[src/rtl/ysyx_22040127_ifetch.sv]
// Instruction fetch: owns the fetch PC, issues one doubleword read per instruction and
// holds the selected 32-bit word in a one-entry IF->ID register.
module ysyx_22040127_ifetch #(
  parameter int unsigned     PC_W     = 32,
  parameter logic [PC_W-1:0] RESET_PC = 32'h8000_0000
) (
  input  logic            clk,
  input  logic            rst,
  output logic            imem_req_valid,
  input  logic            imem_req_ready,
  output logic [PC_W-1:0] imem_req_addr,
  input  logic            imem_resp_valid,
  input  logic [63:0]     imem_resp_data,
  input  logic            redirect_valid,
  input  logic [PC_W-1:0] redirect_pc,
  input  logic            id_allowin,
  output logic            if_to_id_valid,
  output logic [63:0]     if_to_id_bus
);

  typedef enum logic [1:0] {StReq, StWait, StDrop} state_e;

  state_e          state_q, state_d;
  logic [PC_W-1:0] fetch_pc_q, fetch_pc_d;
  logic [PC_W-1:0] req_pc_q, req_pc_d;
  logic            out_valid_q, out_valid_d;
  logic [63:0]     out_bus_q, out_bus_d;

  logic            id_fire;
  logic            out_free;
  logic            req_fire;
  logic [31:0]     inst;
  logic [PC_W-1:0] redirect_target;

  // A redirected entry is wrong-path, so it must never handshake with decode.
  assign if_to_id_valid  = out_valid_q && !redirect_valid;
  assign if_to_id_bus    = out_bus_q;
  assign id_fire         = if_to_id_valid && id_allowin;
  assign out_free        = !out_valid_q || id_fire;

  assign imem_req_valid  = !rst && (state_q == StReq) && out_free && !redirect_valid;
  assign imem_req_addr   = {fetch_pc_q[PC_W-1:3], 3'b000};
  assign req_fire        = imem_req_valid && imem_req_ready;

  assign inst            = req_pc_q[2] ? imem_resp_data[63:32] : imem_resp_data[31:0];
  assign redirect_target = {redirect_pc[PC_W-1:1], 1'b0};

  always_comb begin
    state_d     = state_q;
    fetch_pc_d  = fetch_pc_q;
    req_pc_d    = req_pc_q;
    out_valid_d = out_valid_q;
    out_bus_d   = out_bus_q;

    if (id_fire) begin
      out_valid_d = 1'b0;
    end

    if (redirect_valid) begin
      fetch_pc_d  = redirect_target;
      out_valid_d = 1'b0;
    end

    unique case (state_q)
      StReq: begin
        if (req_fire) begin
          state_d  = StWait;
          req_pc_d = fetch_pc_q;
        end
      end
      StWait: begin
        if (redirect_valid) begin
          // A response in the redirect cycle is the wrong-path one and is simply dropped.
          state_d = imem_resp_valid ? StReq : StDrop;
        end else if (imem_resp_valid) begin
          state_d     = StReq;
          out_valid_d = 1'b1;
          out_bus_d   = {inst, 32'(req_pc_q)};
          fetch_pc_d  = req_pc_q + PC_W'(4);
        end
      end
      StDrop: begin
        if (imem_resp_valid) begin
          state_d = StReq;
        end
      end
      default: state_d = StReq;
    endcase
  end

  always_ff @(posedge clk) begin
    if (rst) begin
      state_q     <= StReq;
      fetch_pc_q  <= RESET_PC;
      req_pc_q    <= RESET_PC;
      out_valid_q <= 1'b0;
      out_bus_q   <= '0;
    end else begin
      state_q     <= state_d;
      fetch_pc_q  <= fetch_pc_d;
      req_pc_q    <= req_pc_d;
      out_valid_q <= out_valid_d;
      out_bus_q   <= out_bus_d;
    end
  end

endmodule

[config.mk]
export PLATFORM = asap7
export DESIGN_NAME = ysyx_22040127_ifetch
export DESIGN_NICKNAME = d
export VERILOG_FILES = /design/src/rtl/ysyx_22040127_ifetch.sv
export SDC_FILE = /design/constraint.sdc
export NUM_CORES = 1
export LEC_CHECK = 0
export ABC_AREA = 1
export ABC_CLOCK_PERIOD_IN_PS = 630
export BUFFER_PORTS_ARGS = -buffer_cell BUFx2_ASAP7_75t_R
export CAP_MARGIN = 20
export CORE_MARGIN = 1
export CORE_UTILIZATION = 59
export CORNER = WC
export DETAILED_ROUTE_END_ITERATION = 7
export PLACE_DENSITY = 0.88
export SYNTH_ARGS = -nofsm -noshare
export SYNTH_HDL_FRONTEND = slang
export SYNTH_SLANG_ARGS = --single-unit
[constraint.sdc]
# times in ps, capacitances in fF
create_clock -name clk -period 630 [get_ports clk]
set_input_delay 31.5 -clock clk [delete_from_list [all_inputs] [get_ports clk]]
set_output_delay 31.5 -clock clk [all_outputs]
set_load 0.5 [all_outputs]
Yosys cells after proc, flatten, opt, wreduce, memory -nomap -nowiden

Cells that the tools add are included.

Register bits after elaboration: 131
Input bits: 102
Output and inout port bits: 98
Word-level logic and storage cells: 38

Add/subtract/negate cells: 1
Eq/ne operators: 3
Muxes and demuxes: 15
Bitwise operators: 1
Reduce and logical (&&, ||, !) cells: 13

Operator list:

| kind                                                            | number |
|---|---|
| 32-bit 2-to-1 mux                                               | 5 |
| 32-bit by 3-bit adder with 32-bit output, second input constant | 1 |
| 2-bit 2-to-1 mux                                                | 4 |
| 1-bit logical AND                                               | 6 |
| 2-bit case mux with 3 select lines                              | 1 |
| 1-bit 2-to-1 mux                                                | 5 |
| 1-bit zero test                                                 | 3 |
| 3-bit AND reduction                                             | 1 |
| 2-bit by 1-bit == test with 1-bit output, second input constant | 1 |
| 2-bit == test, second input constant                            | 1 |
| 2-bit zero test                                                 | 1 |
| 2-bit != test, second input constant                            | 1 |
| 2-bit AND reduction                                             | 1 |
| 1-bit logical OR                                                | 1 |
| 1-bit NOT                                                       | 1 |

Logic depth before layout (Yosys ltp)

Gate-level depths: netlist of the first run.

Word-level depth: 9
Mapped depth: 9
Depth with buffers taken out: 9

Least setup slack after synthesis of the first run

No wires, ideal clock.

Path type: register -> register
Start point: register req_pc_q[7]
End point: register fetch_pc_q[27]
Library setup time: 29.9 ps
Arrival time: 374.8 ps
Required time: 600.1 ps
Slack: 225.4 ps
Cell stages (with the launch flop): 10
Buffers on the path: 0
Clock period less this slack: 404.6 ps
Cells stage by stage: DFFHQNx1 NOR2x1 AND2x2 NAND2x1 NOR2x2 INVx2 NOR2x1 XOR2x2 OAI21x1 AOI21x1

Cells in the longest elaborated chain, start to end: 4

RTL lines:

| what                                     | line | text |
|---|---|---|
| start: declaration                       | 25   | `logic [PC_W-1:0] req_pc_q, req_pc_d;` |
| start signal: assignment                 | 101  | `req_pc_q <= req_pc_d;` |
| 32-bit by 3-bit adder with 32-bit output | 79   | `fetch_pc_d = req_pc_q + PC_W'(4);` |
| 32-bit 2-to-1 mux                        | 75   | `end else if (imem_resp_valid) begin` |
| 32-bit 2-to-1 mux                        | 72   | `if (redirect_valid) begin` |
| 32-bit 2-to-1 mux                        | 64   | `unique case (state_q)` |
| end signal: assignment                   | 100  | `fetch_pc_q <= fetch_pc_d;` |
| end: declaration                         | 24   | `logic [PC_W-1:0] fetch_pc_q, fetch_pc_d;` |

Every way passes these cells.
A chain may end at the register's enable or synchronous reset.

Worst setup path after layout of the first run

Start point: register state_q[1]
End point: register fetch_pc_q[10]

Cells in the longest elaborated chain, start to end: 2

RTL lines:

| what                                     | line | text |
|---|---|---|
| start: declaration                       | 23   | `state_e state_q, state_d;` |
| start signal: assignment                 | 93   | `state_q <= StReq;` |
| start signal: assignment                 | 99   | `state_q <= state_d;` |
| 2-bit by 1-bit == test with 1-bit output | 64   |  |
| 32-bit 2-to-1 mux                        | 64   |  |

Every way passes these cells.

==> results.tsv, run 1 <==
stage	metric	value	unit
floorplan	site_row_count	48	
power	peakVddDrop	1.58	mV
synth	synthMostInstantiatedCell	INVx1_ASAP7_75t_R	
route	m3WireLength	1260	µm
placement	placedCellCount	1046	
synth	post-synth-top-area-cell	DFFHQNx1_ASAP7_75t_R	
grt	pin_count_of_the_biggest_net_entering_global_routing	99	
route	route.m4.wl	349	µm
route	m2_length	915	µm
synth	post_synth_instance_area	101	µm²
sta	rsz_0062_raised_after_global_routing	no	
power	power_density	3660	nW/µm²
route	dr.first_iter.drc_count	185	
setup_path	endpoint_class_of_the_critical_path	flop	
setup_path	launching_point_of_the_worst_reg2reg_path	state_q[1]	
sta	setup_total_negative_slack	0	ps
synth	ys.warnings.count	1	
setup_path	worst-endpoint-required	743	ps
sta	finalHoldViolCount	0	
placement	io_buffer_count	195	
finish	final_layout_size_suffix_gt1_share	54.3	%
sta	slew_headroom	20.6	%
power	p_leak	1840	nW
clock_tree	cts_root_buffer	BUFx4_ASAP7_75t_R	
route	wirelength	2620	µm
route	drt_drc	0	
floorplan	initial_core_util	59.9	%
grt	grt.total_usage	13.4	%
setup_path	maximum_fanout_count_along_the_critical_path	50	
grt	overflow	0	
route	drt_pass1_iterations	4	
sta	fin_worst_skew	8.30	ps
clock_tree	clock-sinks	131	
synth	largest_cells_by_area_after_synthesis	DFFHQNx1_ASAP7_75t_R 38%, OA21x2_ASAP7_75t_R 13%, INVx1_ASAP7_75t_R 5.8%	
hold_path	hold_path.startpoint	redirect_pc[15]	
clock_tree	clock_tree.htree_level_count	4	
clock_tree	cts_buffers	17	
sta	layout_setup_ws	67.9	ps
setup_path	kind_of_start_point_of_the_critical_path	flop	
finish	layoutNonFillerInstCount	1280	
finish	layout.nets	1275	
clock_tree	post-cts-setup-buffers	0	
placement	pre_cts_ws	111	ps
finish	layout.cell_area.non_filler	132	µm²
sta	max_freq	1.78	GHz
placement	hpwl	1540	µm
floorplan	die_width	15.1	µm
floorplan	placeable_core_region	169	µm²
route	detailroute.via_count	8823	
synth	yosys.cell_types.count	34	
route	post_drt_wl_per_cell	2.04	µm
clock_tree	worst_skew_pair.late_latency	122	ps
synth	synth_top_cells_by_count	135 x INVx1_ASAP7_75t_R, 132 x OA21x2_ASAP7_75t_R, 131 x DFFHQNx1_ASAP7_75t_R	
sta	setup_violations	0	
clock_tree	cts_tree	built	
synth	synth_async_reset_ratio	0	%
floorplan	floorplan.die_area	228	µm²
synth	syn-mean-instance-area	0.121	µm²
placement	detailed_place.area	112	µm²
placement	gpl.final_weighted_congestion	0.558	
finish	layout.core_utilization	78.4	%
route	via_per_inst	6.89	
synth	netlist.area_leader.share	37.8	%
setup_path	r2r.worst_path.cells	9	
floorplan	die-height	15.1	µm
sta	fin_crit	562	ps
setup_path	r2r_setup_slack	68	ps
job	max_cap_violations	0	
finish	num_antenna_cells	0	
route	detail-route-antenna-nets	0	
synth	most_used_flip_flop_cell_after_synthesis	DFFHQNx1_ASAP7_75t_R	
synth	synth_register_bits	131	
grt	vias_in_the_first_global_route	8132	
setup_path	worstPathArrival	675	ps
floorplan	design.portCount	200	
sta	hold-worst-slack	4.01	ps
sta	timing_worst_slew_pin_value	254	ps
hold_path	worst_hold_path.endpoint	fetch_pc_q[15]	
finish	final.fill_count	738	
hold_path	worstHoldPathCells	5	
grt	grt_first_pass_wirelength	3950	µm
clock_tree	max-clock-path-buffers	2	
power	power	0.485	mW
outcome	status	completed	
sta	slew_violations	0	
finish	synthToLayoutAreaGrowth	30.9	%
setup_path	criticalPathCategory	flop to flop	
setup_path	crit_reg_reg_endpoint	fetch_pc_q[10]	
sta	timing.final.crit_share	89.2	%
hold_path	timing.hold.worst.class	primary input to flop	
clock_tree	clkSlewWorstSetupHoldPaths	23	ps
synth	synth.yosys.seq_area_share	37.8	%
synth	synthCells	832	
per-layer routing:
layer / share of wire [%] / track usage (%) / up-vias
M6: 0 / 0 / 0
M7: 0 / 0 / -
M4: 13 / 4.16 / 107
M5: 3.6 / 3.53 / 0
M1: - / - / 3362
M2: 35 / 30.2 / 4609
M3: 48 / 27.4 / 745
where the power goes:
part           switching [mW]  internal [mW]  total, mW
clock network          0.0728          0.134      0.207
logic                  0.0302         0.0371     0.0687
registers             0.00462          0.204      0.209
total                   0.108          0.375      0.485
critical path: stages (launching register included):
cell and delay (ps):
DFFHQNx1_ASAP7_75t_R 99, INVx2_ASAP7_75t_R 27, NOR2x2_ASAP7_75t_R 25, AND3x1_ASAP7_75t_R 61, BUFx6f_ASAP7_75t_R 70, NOR2x2_ASAP7_75t_R 104, AO22x1_ASAP7_75t_R 76, AOI21x1_ASAP7_75t_R 24
AOI21x1_ASAP7_75t_R 18, BUFx2_ASAP7_75t_R 37
timing repair:
item                                   4_1_cts  5_1_grt
resized for setup                            0        0
endpoints found under the hold margin       68       17
hold buffers                               187       17
logic make-up after synthesis:
kind of cell	Yosys count	share of synthesized area, %
AO/OA/AOI/OAI	268	29.7
XOR/XNOR	5	0.794
buffers and inverters	227	13.0
flip-flops	131	37.8
other	1	0.0433
AND/OR/NAND/NOR	200	18.6
final cells by class:
cell class	count	area, µm²	share of cell area, %
Tie cell	3	0.131	0.0992
Timing Repair Buffer	406	29.8	22.5
Tap cell	96	2.80	2.12
Multi-Input combinational cell	473	49.7	37.6
Sequential cell	131	38.2	28.9
Clock buffer	30	5.38	4.07
Inverter	141	6.30	4.76
cell usage in the layout (no fill, tap or decap), types with 2 or more instances in the layout:
cell and n:
AOI21x1_ASAP7_75t_R 47, INVx2_ASAP7_75t_R 4, NAND2x1_ASAP7_75t_R 34, AND2x2_ASAP7_75t_R 44
OAI21x1_ASAP7_75t_R 8, OR3x1_ASAP7_75t_R 14, AO221x1_ASAP7_75t_R 14, NAND3x1_ASAP7_75t_R 4
OA211x2_ASAP7_75t_R 7, NOR3x1_ASAP7_75t_R 2, OR4x1_ASAP7_75t_R 2, NOR2x2_ASAP7_75t_R 5
BUFx4f_ASAP7_75t_R 4, AO22x1_ASAP7_75t_R 33, DFFHQNx1_ASAP7_75t_R 131, BUFx6f_ASAP7_75t_R 2
NAND2x2_ASAP7_75t_R 2, NOR2x1_ASAP7_75t_R 55, INVx1_ASAP7_75t_R 135, TIELOx1_ASAP7_75t_R 3
OR2x2_ASAP7_75t_R 2, BUFx10_ASAP7_75t_R 20, AND2x4_ASAP7_75t_R 2, AND3x1_ASAP7_75t_R 31
OA21x2_ASAP7_75t_R 132, AOI22x1_ASAP7_75t_R 10, AO21x1_ASAP7_75t_R 16, BUFx2_ASAP7_75t_R 406
XOR2x2_ASAP7_75t_R 5
worst max-delay path by stage:
stage | start | end | slack, ps
after CTS | state_q[1] | fetch_pc_q[10] | 74
after floorplan | req_pc_q[7] | fetch_pc_q[27] | 225
after global routing | state_q[1] | fetch_pc_q[10] | 51
after global placement | state_q[1] | fetch_pc_q[30] | 120
final | state_q[1] | fetch_pc_q[10] | 68
after detailed placement | state_q[1] | fetch_pc_q[30] | 111
sequential cells by signal, summed over array words and instances, names as in the netlist:
name,cells
req_pc_q,32
if_to_id_bus,64
fetch_pc_q,32
state_q,2
out_valid_q,1
(Power assumes the default switching activity.)
==> run 2: changes to the inputs <==
--- a/config.mk
+++ b/config.mk
@@ -9,11 +9,13 @@
 export ABC_CLOCK_PERIOD_IN_PS = 630
 export BUFFER_PORTS_ARGS = -buffer_cell BUFx2_ASAP7_75t_R
 export CAP_MARGIN = 20
+export CORE_ASPECT_RATIO = 1.1
 export CORE_MARGIN = 1
 export CORE_UTILIZATION = 59
 export CORNER = WC
 export DETAILED_ROUTE_END_ITERATION = 7
-export PLACE_DENSITY = 0.88
+export GPL_ROUTABILITY_DRIVEN = 0
+export PLACE_DENSITY = 0.87
 export SYNTH_ARGS = -nofsm -noshare
 export SYNTH_HDL_FRONTEND = slang
 export SYNTH_SLANG_ARGS = --single-unit
==> results.tsv, run 2 (same netlist as run 1, synthesis figures left out) <==
stage	metric	value	unit
floorplan	initial_core_util	60.3	%
grt	pin_count_of_the_biggest_net_entering_global_routing	99	
route	via_per_inst	6.83	
finish	layout.nets	1273	
sta	max_freq	1.83	GHz
floorplan	die-height	15.7	µm
floorplan	placeable_core_region	168	µm²
setup_path	criticalPathCategory	flop to flop	
power	power	0.485	mW
power	p_leak	1840	nW
finish	most-common-layout-cells	404 x BUFx2_ASAP7_75t_R, 135 x INVx1_ASAP7_75t_R, 132 x OA21x2_ASAP7_75t_R	
sta	setup_total_negative_slack	0	ps
setup_path	critical_path_cell_count	8	
setup_path	cp_top_family	simple AND/OR/NAND/NOR gates	
setup_path	worst-endpoint-required	728	ps
setup_path	kind_of_start_point_of_the_critical_path	flop	
clock_tree	cts_tree	built	
grt	vias_in_the_first_global_route	8212	
finish	num_antenna_cells	0	
route	drt_drc	0	
sta	timing_worst_slew_pin_value	288	ps
sta	setup_violations	0	
setup_path	critPathCapture	if_to_id_bus[53]	
route	detail-route-antenna-nets	0	
grt	grt.total_usage	13.9	%
setup_path	crit_path_start	state_q[1]	
setup_path	worstPathArrival	643	ps
finish	layoutNonFillerInstCount	1281	
sta	hold-worst-slack	4.81	ps
route	dr.first_iter.drc_count	268	
placement	placedCellCount	1050	
route	wirelength	2630	µm
setup_path	cpMaxStageDelayCell	DFFHQNx1_ASAP7_75t_R	
placement	hpwl	1540	µm
route	drt_pass1_iterations	4	
sta	slew_headroom	10.0	%
setup_path	critical-path-max-stage-delay	98	ps
finish	final_layout_size_suffix_gt1_share	54.2	%
setup_path	endpoint_class_of_the_critical_path	flop	
grt	grt_first_pass_wirelength	4070	µm
clock_tree	clkSlewWorstSetupHoldPaths	22	ps
clock_tree	worst_skew_pair.late_latency	122	ps
floorplan	die_width	14.5	µm
placement	io_buffer_count	195	
sta	fin_crit	546	ps
clock_tree	max-clock-path-buffers	2	
setup_path	r2r.worst_path.cells	8	
job	max_cap_violations	0	
sta	fin_worst_skew	7.73	ps
floorplan	floorplan.die_area	228	µm²
finish	synthToLayoutAreaGrowth	30.8	%
setup_path	launching_point_of_the_worst_reg2reg_path	state_q[1]	
sta	slew_violations	0	
setup_path	critical_path.n_buffers_inverters	3	
sta	finalHoldViolCount	0	
finish	final_common_cell	BUFx2_ASAP7_75t_R	
clock_tree	cts_repair_resize_count	0	
hold_path	timing.hold.worst.class	primary input to flop	
setup_path	crit_reg_reg_endpoint	if_to_id_bus[53]	
finish	max_ffs_per_register	64	
floorplan	site_row_count	50	
outcome	status	completed	
clock_tree	clock-sinks	131	
route	detailroute.via_count	8748	
clock_tree	cts_buffers	17	
grt	overflow	0	
setup_path	r2r_setup_slack	84	ps
route	post_drt_wl_per_cell	2.05	µm
power	peakVddDrop	1.64	mV
setup_path	maximum_fanout_count_along_the_critical_path	58	
floorplan	design.portCount	200	
clock_tree	clock_tree.htree_level_count	4	
power	power_density	3670	nW/µm²
sta	rsz_0062_raised_after_global_routing	no	
sta	timing.final.crit_share	86.6	%
setup_path	crit_path_cell_trace	INVx2, NOR2x2, AND3x1, BUFx6f, AND2x4, AO221x1, BUFx2, AND2x2	
clock_tree	cts_root_buffer	BUFx4_ASAP7_75t_R	
-- run 2: cell types whose count changed in the layout (fill, tap and decap cells not counted), sizes merged --
| cell | previous run | this run |
|---|---|---|
| BUF | 436 | 433 |
-- run 2: report_power, final --
| group | leakage [nW] | internal (mW) | total [mW] | switching, mW |
|---|---|---|---|---|
| clock | 108 | 0.134 | 0.208 | 0.0737 |
| combinational | 1380 | 0.0370 | 0.0687 | 0.0303 |
| sequential | 343 | 0.204 | 0.209 | 0.00463 |
-- run 2: worst min-delay path by stage --
stage	start	end	slack, ps	cells past startpoint
4_1_cts	imem_resp_data[32]	if_to_id_bus[32]	0.04	4
3_5_place_dp	redirect_pc[1]	fetch_pc_q[1]	69	3
3_3_place_gp	redirect_pc[3]	fetch_pc_q[3]	69	3
5_1_grt	imem_resp_data[55]	if_to_id_bus[55]	0.2	4
6_report	imem_resp_data[62]	if_to_id_bus[62]	5	4
2_1_floorplan	redirect_pc[13]	fetch_pc_q[13]	41	2
-- run 2: worst min-delay path: stages --
cell,delay [ps]
BUFx2_ASAP7_75t_R,23
AO221x1_ASAP7_75t_R,38
BUFx2_ASAP7_75t_R,27
AND2x2_ASAP7_75t_R,28
-- run 2: metal layers --
layer,wire length (µm),up-vias,track usage (%)
M7,0,-,0
M6,0,0,0
M5,88,0,3.45
M4,342,104,4.73
M3,1280,713,29.2
M2,913,4574,30.1
M1,-,3357,-
-- run 2: final cells by class --
class / count / area, µm²
multi-input combinational: 473 / 49.7
sequential: 131 / 38.2
tie: 3 / 0.131
fill: 756 / 35.5
tap: 100 / 2.92
clock buffer: 29 / 5.35
inverter: 141 / 6.30
timing repair buffer: 404 / 29.6
-- run 2: what timing repair did --
item / 4_1_cts / 5_1_grt
endpoints found under the setup margin: 0 / 0
hold buffers: 189 / 13
hold endpoints to repair: 69 / 13
setup buffers: 0 / 0
-- run 2: metrics by stage --
step	util [%]	instance area (µm²)	setup slack, ps
after CTS	78.2	131	104
final	78.8	132	84.3
after global placement	66.8	112	131
after global routing	78.8	132	74.6
after detailed placement	66.8	112	127
after floorplan	-	101	225
==> run 3: changes to the inputs <==
--- a/config.mk
+++ b/config.mk
@@ -15,7 +15,7 @@
 export CORNER = WC
 export DETAILED_ROUTE_END_ITERATION = 7
 export GPL_ROUTABILITY_DRIVEN = 0
-export PLACE_DENSITY = 0.87
+export PLACE_DENSITY = 0.88
 export SYNTH_ARGS = -nofsm -noshare
 export SYNTH_HDL_FRONTEND = slang
 export SYNTH_SLANG_ARGS = --single-unit
==> results.tsv, run 3 (same netlist as run 1, synthesis figures left out) <==
stage	metric	value	unit
power	p_leak	1840	nW
setup_path	cp_top_family	simple AND/OR/NAND/NOR gates	
outcome	status	completed	
sta	timing_worst_slew_pin_value	254	ps
clock_tree	clock_tree.htree_level_count	4	
clock_tree	cts_tree	built	
route	dr.first_iter.drc_count	239	
sta	layout_setup_ws	81.6	ps
hold_path	timing.hold.worst.class	primary input to flop	
setup_path	endpoint_class_of_the_critical_path	flop	
clock_tree	cts_buffers	17	
power	power	0.491	mW
grt	grt_first_pass_wirelength	4060	µm
floorplan	design.portCount	200	
job	max_cap_violations	0	
clock_tree	post-cts-setup-buffers	0	
sta	setup_violations	0	
setup_path	critical-path-max-stage-delay	99	ps
grt	pin_count_of_the_biggest_net_entering_global_routing	70	
hold_path	worst_hold_path.endpoint	if_to_id_bus[55]	
route	via_per_inst	6.91	
sta	slew_violations	0	
clock_tree	clkSlewWorstSetupHoldPaths	22	ps
placement	io_buffer_count	195	
sta	rsz_0062_raised_after_global_routing	no	
clock_tree	clock-sinks	131	
clock_tree	worst_skew_pair.late_latency	124	ps
finish	final_common_cell	BUFx2_ASAP7_75t_R	
sta	max_freq	1.82	GHz
setup_path	kind_of_start_point_of_the_critical_path	flop	
floorplan	site_row_count	50	
finish	layout.nets	1273	
finish	max_ffs_per_register	64	
setup_path	crit_reg_reg_endpoint	if_to_id_bus[40]	
sta	finalHoldViolCount	0	
grt	vias_in_the_first_global_route	8269	
power	peakVddDrop	1.75	mV
clock_tree	max-clock-path-buffers	2	
route	route.m4.wl	363	µm
grt	grt.total_usage	13.9	%
clock_tree	cts_repair_resize_count	0	
route	m2_length	877	µm
setup_path	worstPathArrival	646	ps
setup_path	criticalPathCategory	flop to flop	
route	wirelength	2630	µm
clock_tree	hold_buffers	192	
power	power_density	3710	nW/µm²
setup_path	worst-endpoint-required	728	ps
floorplan	placeable_core_region	168	µm²
clock_tree	cts_root_buffer	BUFx4_ASAP7_75t_R	
route	detail-route-antenna-nets	0	
hold_path	worstHoldPathCells	4	
floorplan	die-height	15.7	µm
placement	pre_cts_ws	124	ps
floorplan	floorplan.die_area	228	µm²
setup_path	launching_point_of_the_worst_reg2reg_path	state_q[1]	
finish	synthToLayoutAreaGrowth	31.0	%
sta	fin_crit	548	ps
finish	final_layout_size_suffix_gt1_share	54.3	%
setup_path	critical_path.n_buffers_inverters	3	
sta	timing.final.crit_share	87.0	%
sta	setup_total_negative_slack	0	ps
route	post_drt_wl_per_cell	2.05	µm
setup_path	crit_path_cell_trace	INVx2, NOR2x2, AND3x1, BUFx3, AND2x4, AO221x1, BUFx2, AND2x2	
route	m3WireLength	1310	µm
route	drt_pass1_iterations	4	
route	drt_drc	0	
setup_path	r2r.worst_path.cells	8	
finish	most-common-layout-cells	400 x BUFx2_ASAP7_75t_R, 135 x INVx1_ASAP7_75t_R, 132 x OA21x2_ASAP7_75t_R	
floorplan	die_width	14.5	µm
grt	overflow	0	
setup_path	cpMaxStageDelayCell	DFFHQNx1_ASAP7_75t_R	
placement	hpwl	1560	µm
route	detailroute.via_count	8875	
setup_path	maximum_fanout_count_along_the_critical_path	31	
floorplan	initial_core_util	60.3	%
finish	num_antenna_cells	0	
hold_path	hold_path.startpoint	imem_resp_data[55]	
sta	fin_worst_skew	8.27	ps
setup_path	r2r_setup_slack	82	ps
sta	slew_headroom	20.7	%
-- run 3: cell types whose count changed in the layout (fill, tap and decap cells not counted), sizes merged --
cell | before | now
INV | 141 | 145
BUF | 433 | 432
-- run 3: worst max-delay path by stage --
| stage | depth (start not counted) | from | endpoint |
|---|---|---|---|
| 3_5_place_dp | 7 | state_q[1] | if_to_id_bus[51] |
| 6_report | 8 | state_q[1] | if_to_id_bus[40] |
| 4_1_cts | 8 | state_q[1] | if_to_id_bus[53] |
| 3_3_place_gp | 7 | redirect_valid | req_pc_q[18] |
| 2_1_floorplan | 9 | req_pc_q[7] | fetch_pc_q[27] |
| 5_1_grt | 8 | state_q[1] | if_to_id_bus[40] |
-- run 3: report_power, final --
group	internal, mW	leakage, nW	total [mW]	switching, mW
clock network	0.136	112	0.214	0.0776
registers	0.204	343	0.209	0.00464
logic	0.0369	1380	0.0686	0.0303
-- run 3: cell type report --
type	instances	area, µm²
clock inverter	4	0.292
sequential	131	38.2
tie	3	0.131
multi-input combinational	473	49.7
inverter	141	6.30
fill	755	35.3
timing repair buffer	404	29.5
tap	100	2.92
clock buffer	28	5.32
-- run 3: metrics by stage --
stage | hold WS, ps | std cells | utilization (%) | cell area, µm²
global placement | 68.8 | 1050 | 66.8 | 112
global route | 0.0461 | 1284 | 78.9 | 132
floorplan | 41.1 | 834 | - | 101
finish | 4.08 | 1284 | 78.9 | 132
detailed placement | 69.6 | 1050 | 66.8 | 112
CTS | 0.00766 | 1274 | 78.5 | 132
-- run 3: worst min-delay path: stages --
cell,delay (ps)
BUFx2_ASAP7_75t_R,23
AO221x1_ASAP7_75t_R,37
BUFx2_ASAP7_75t_R,27
AND2x2_ASAP7_75t_R,27
-- run 3: metal layers --
metal	share of wire, %	GRT usage, %	vias up
M2	33	30.9	4612
M3	50	29.2	797
M7	0	0	-
M1	-	-	3361
M5	3.1	3.63	0
M6	0	0	0
M4	14	3.62	105
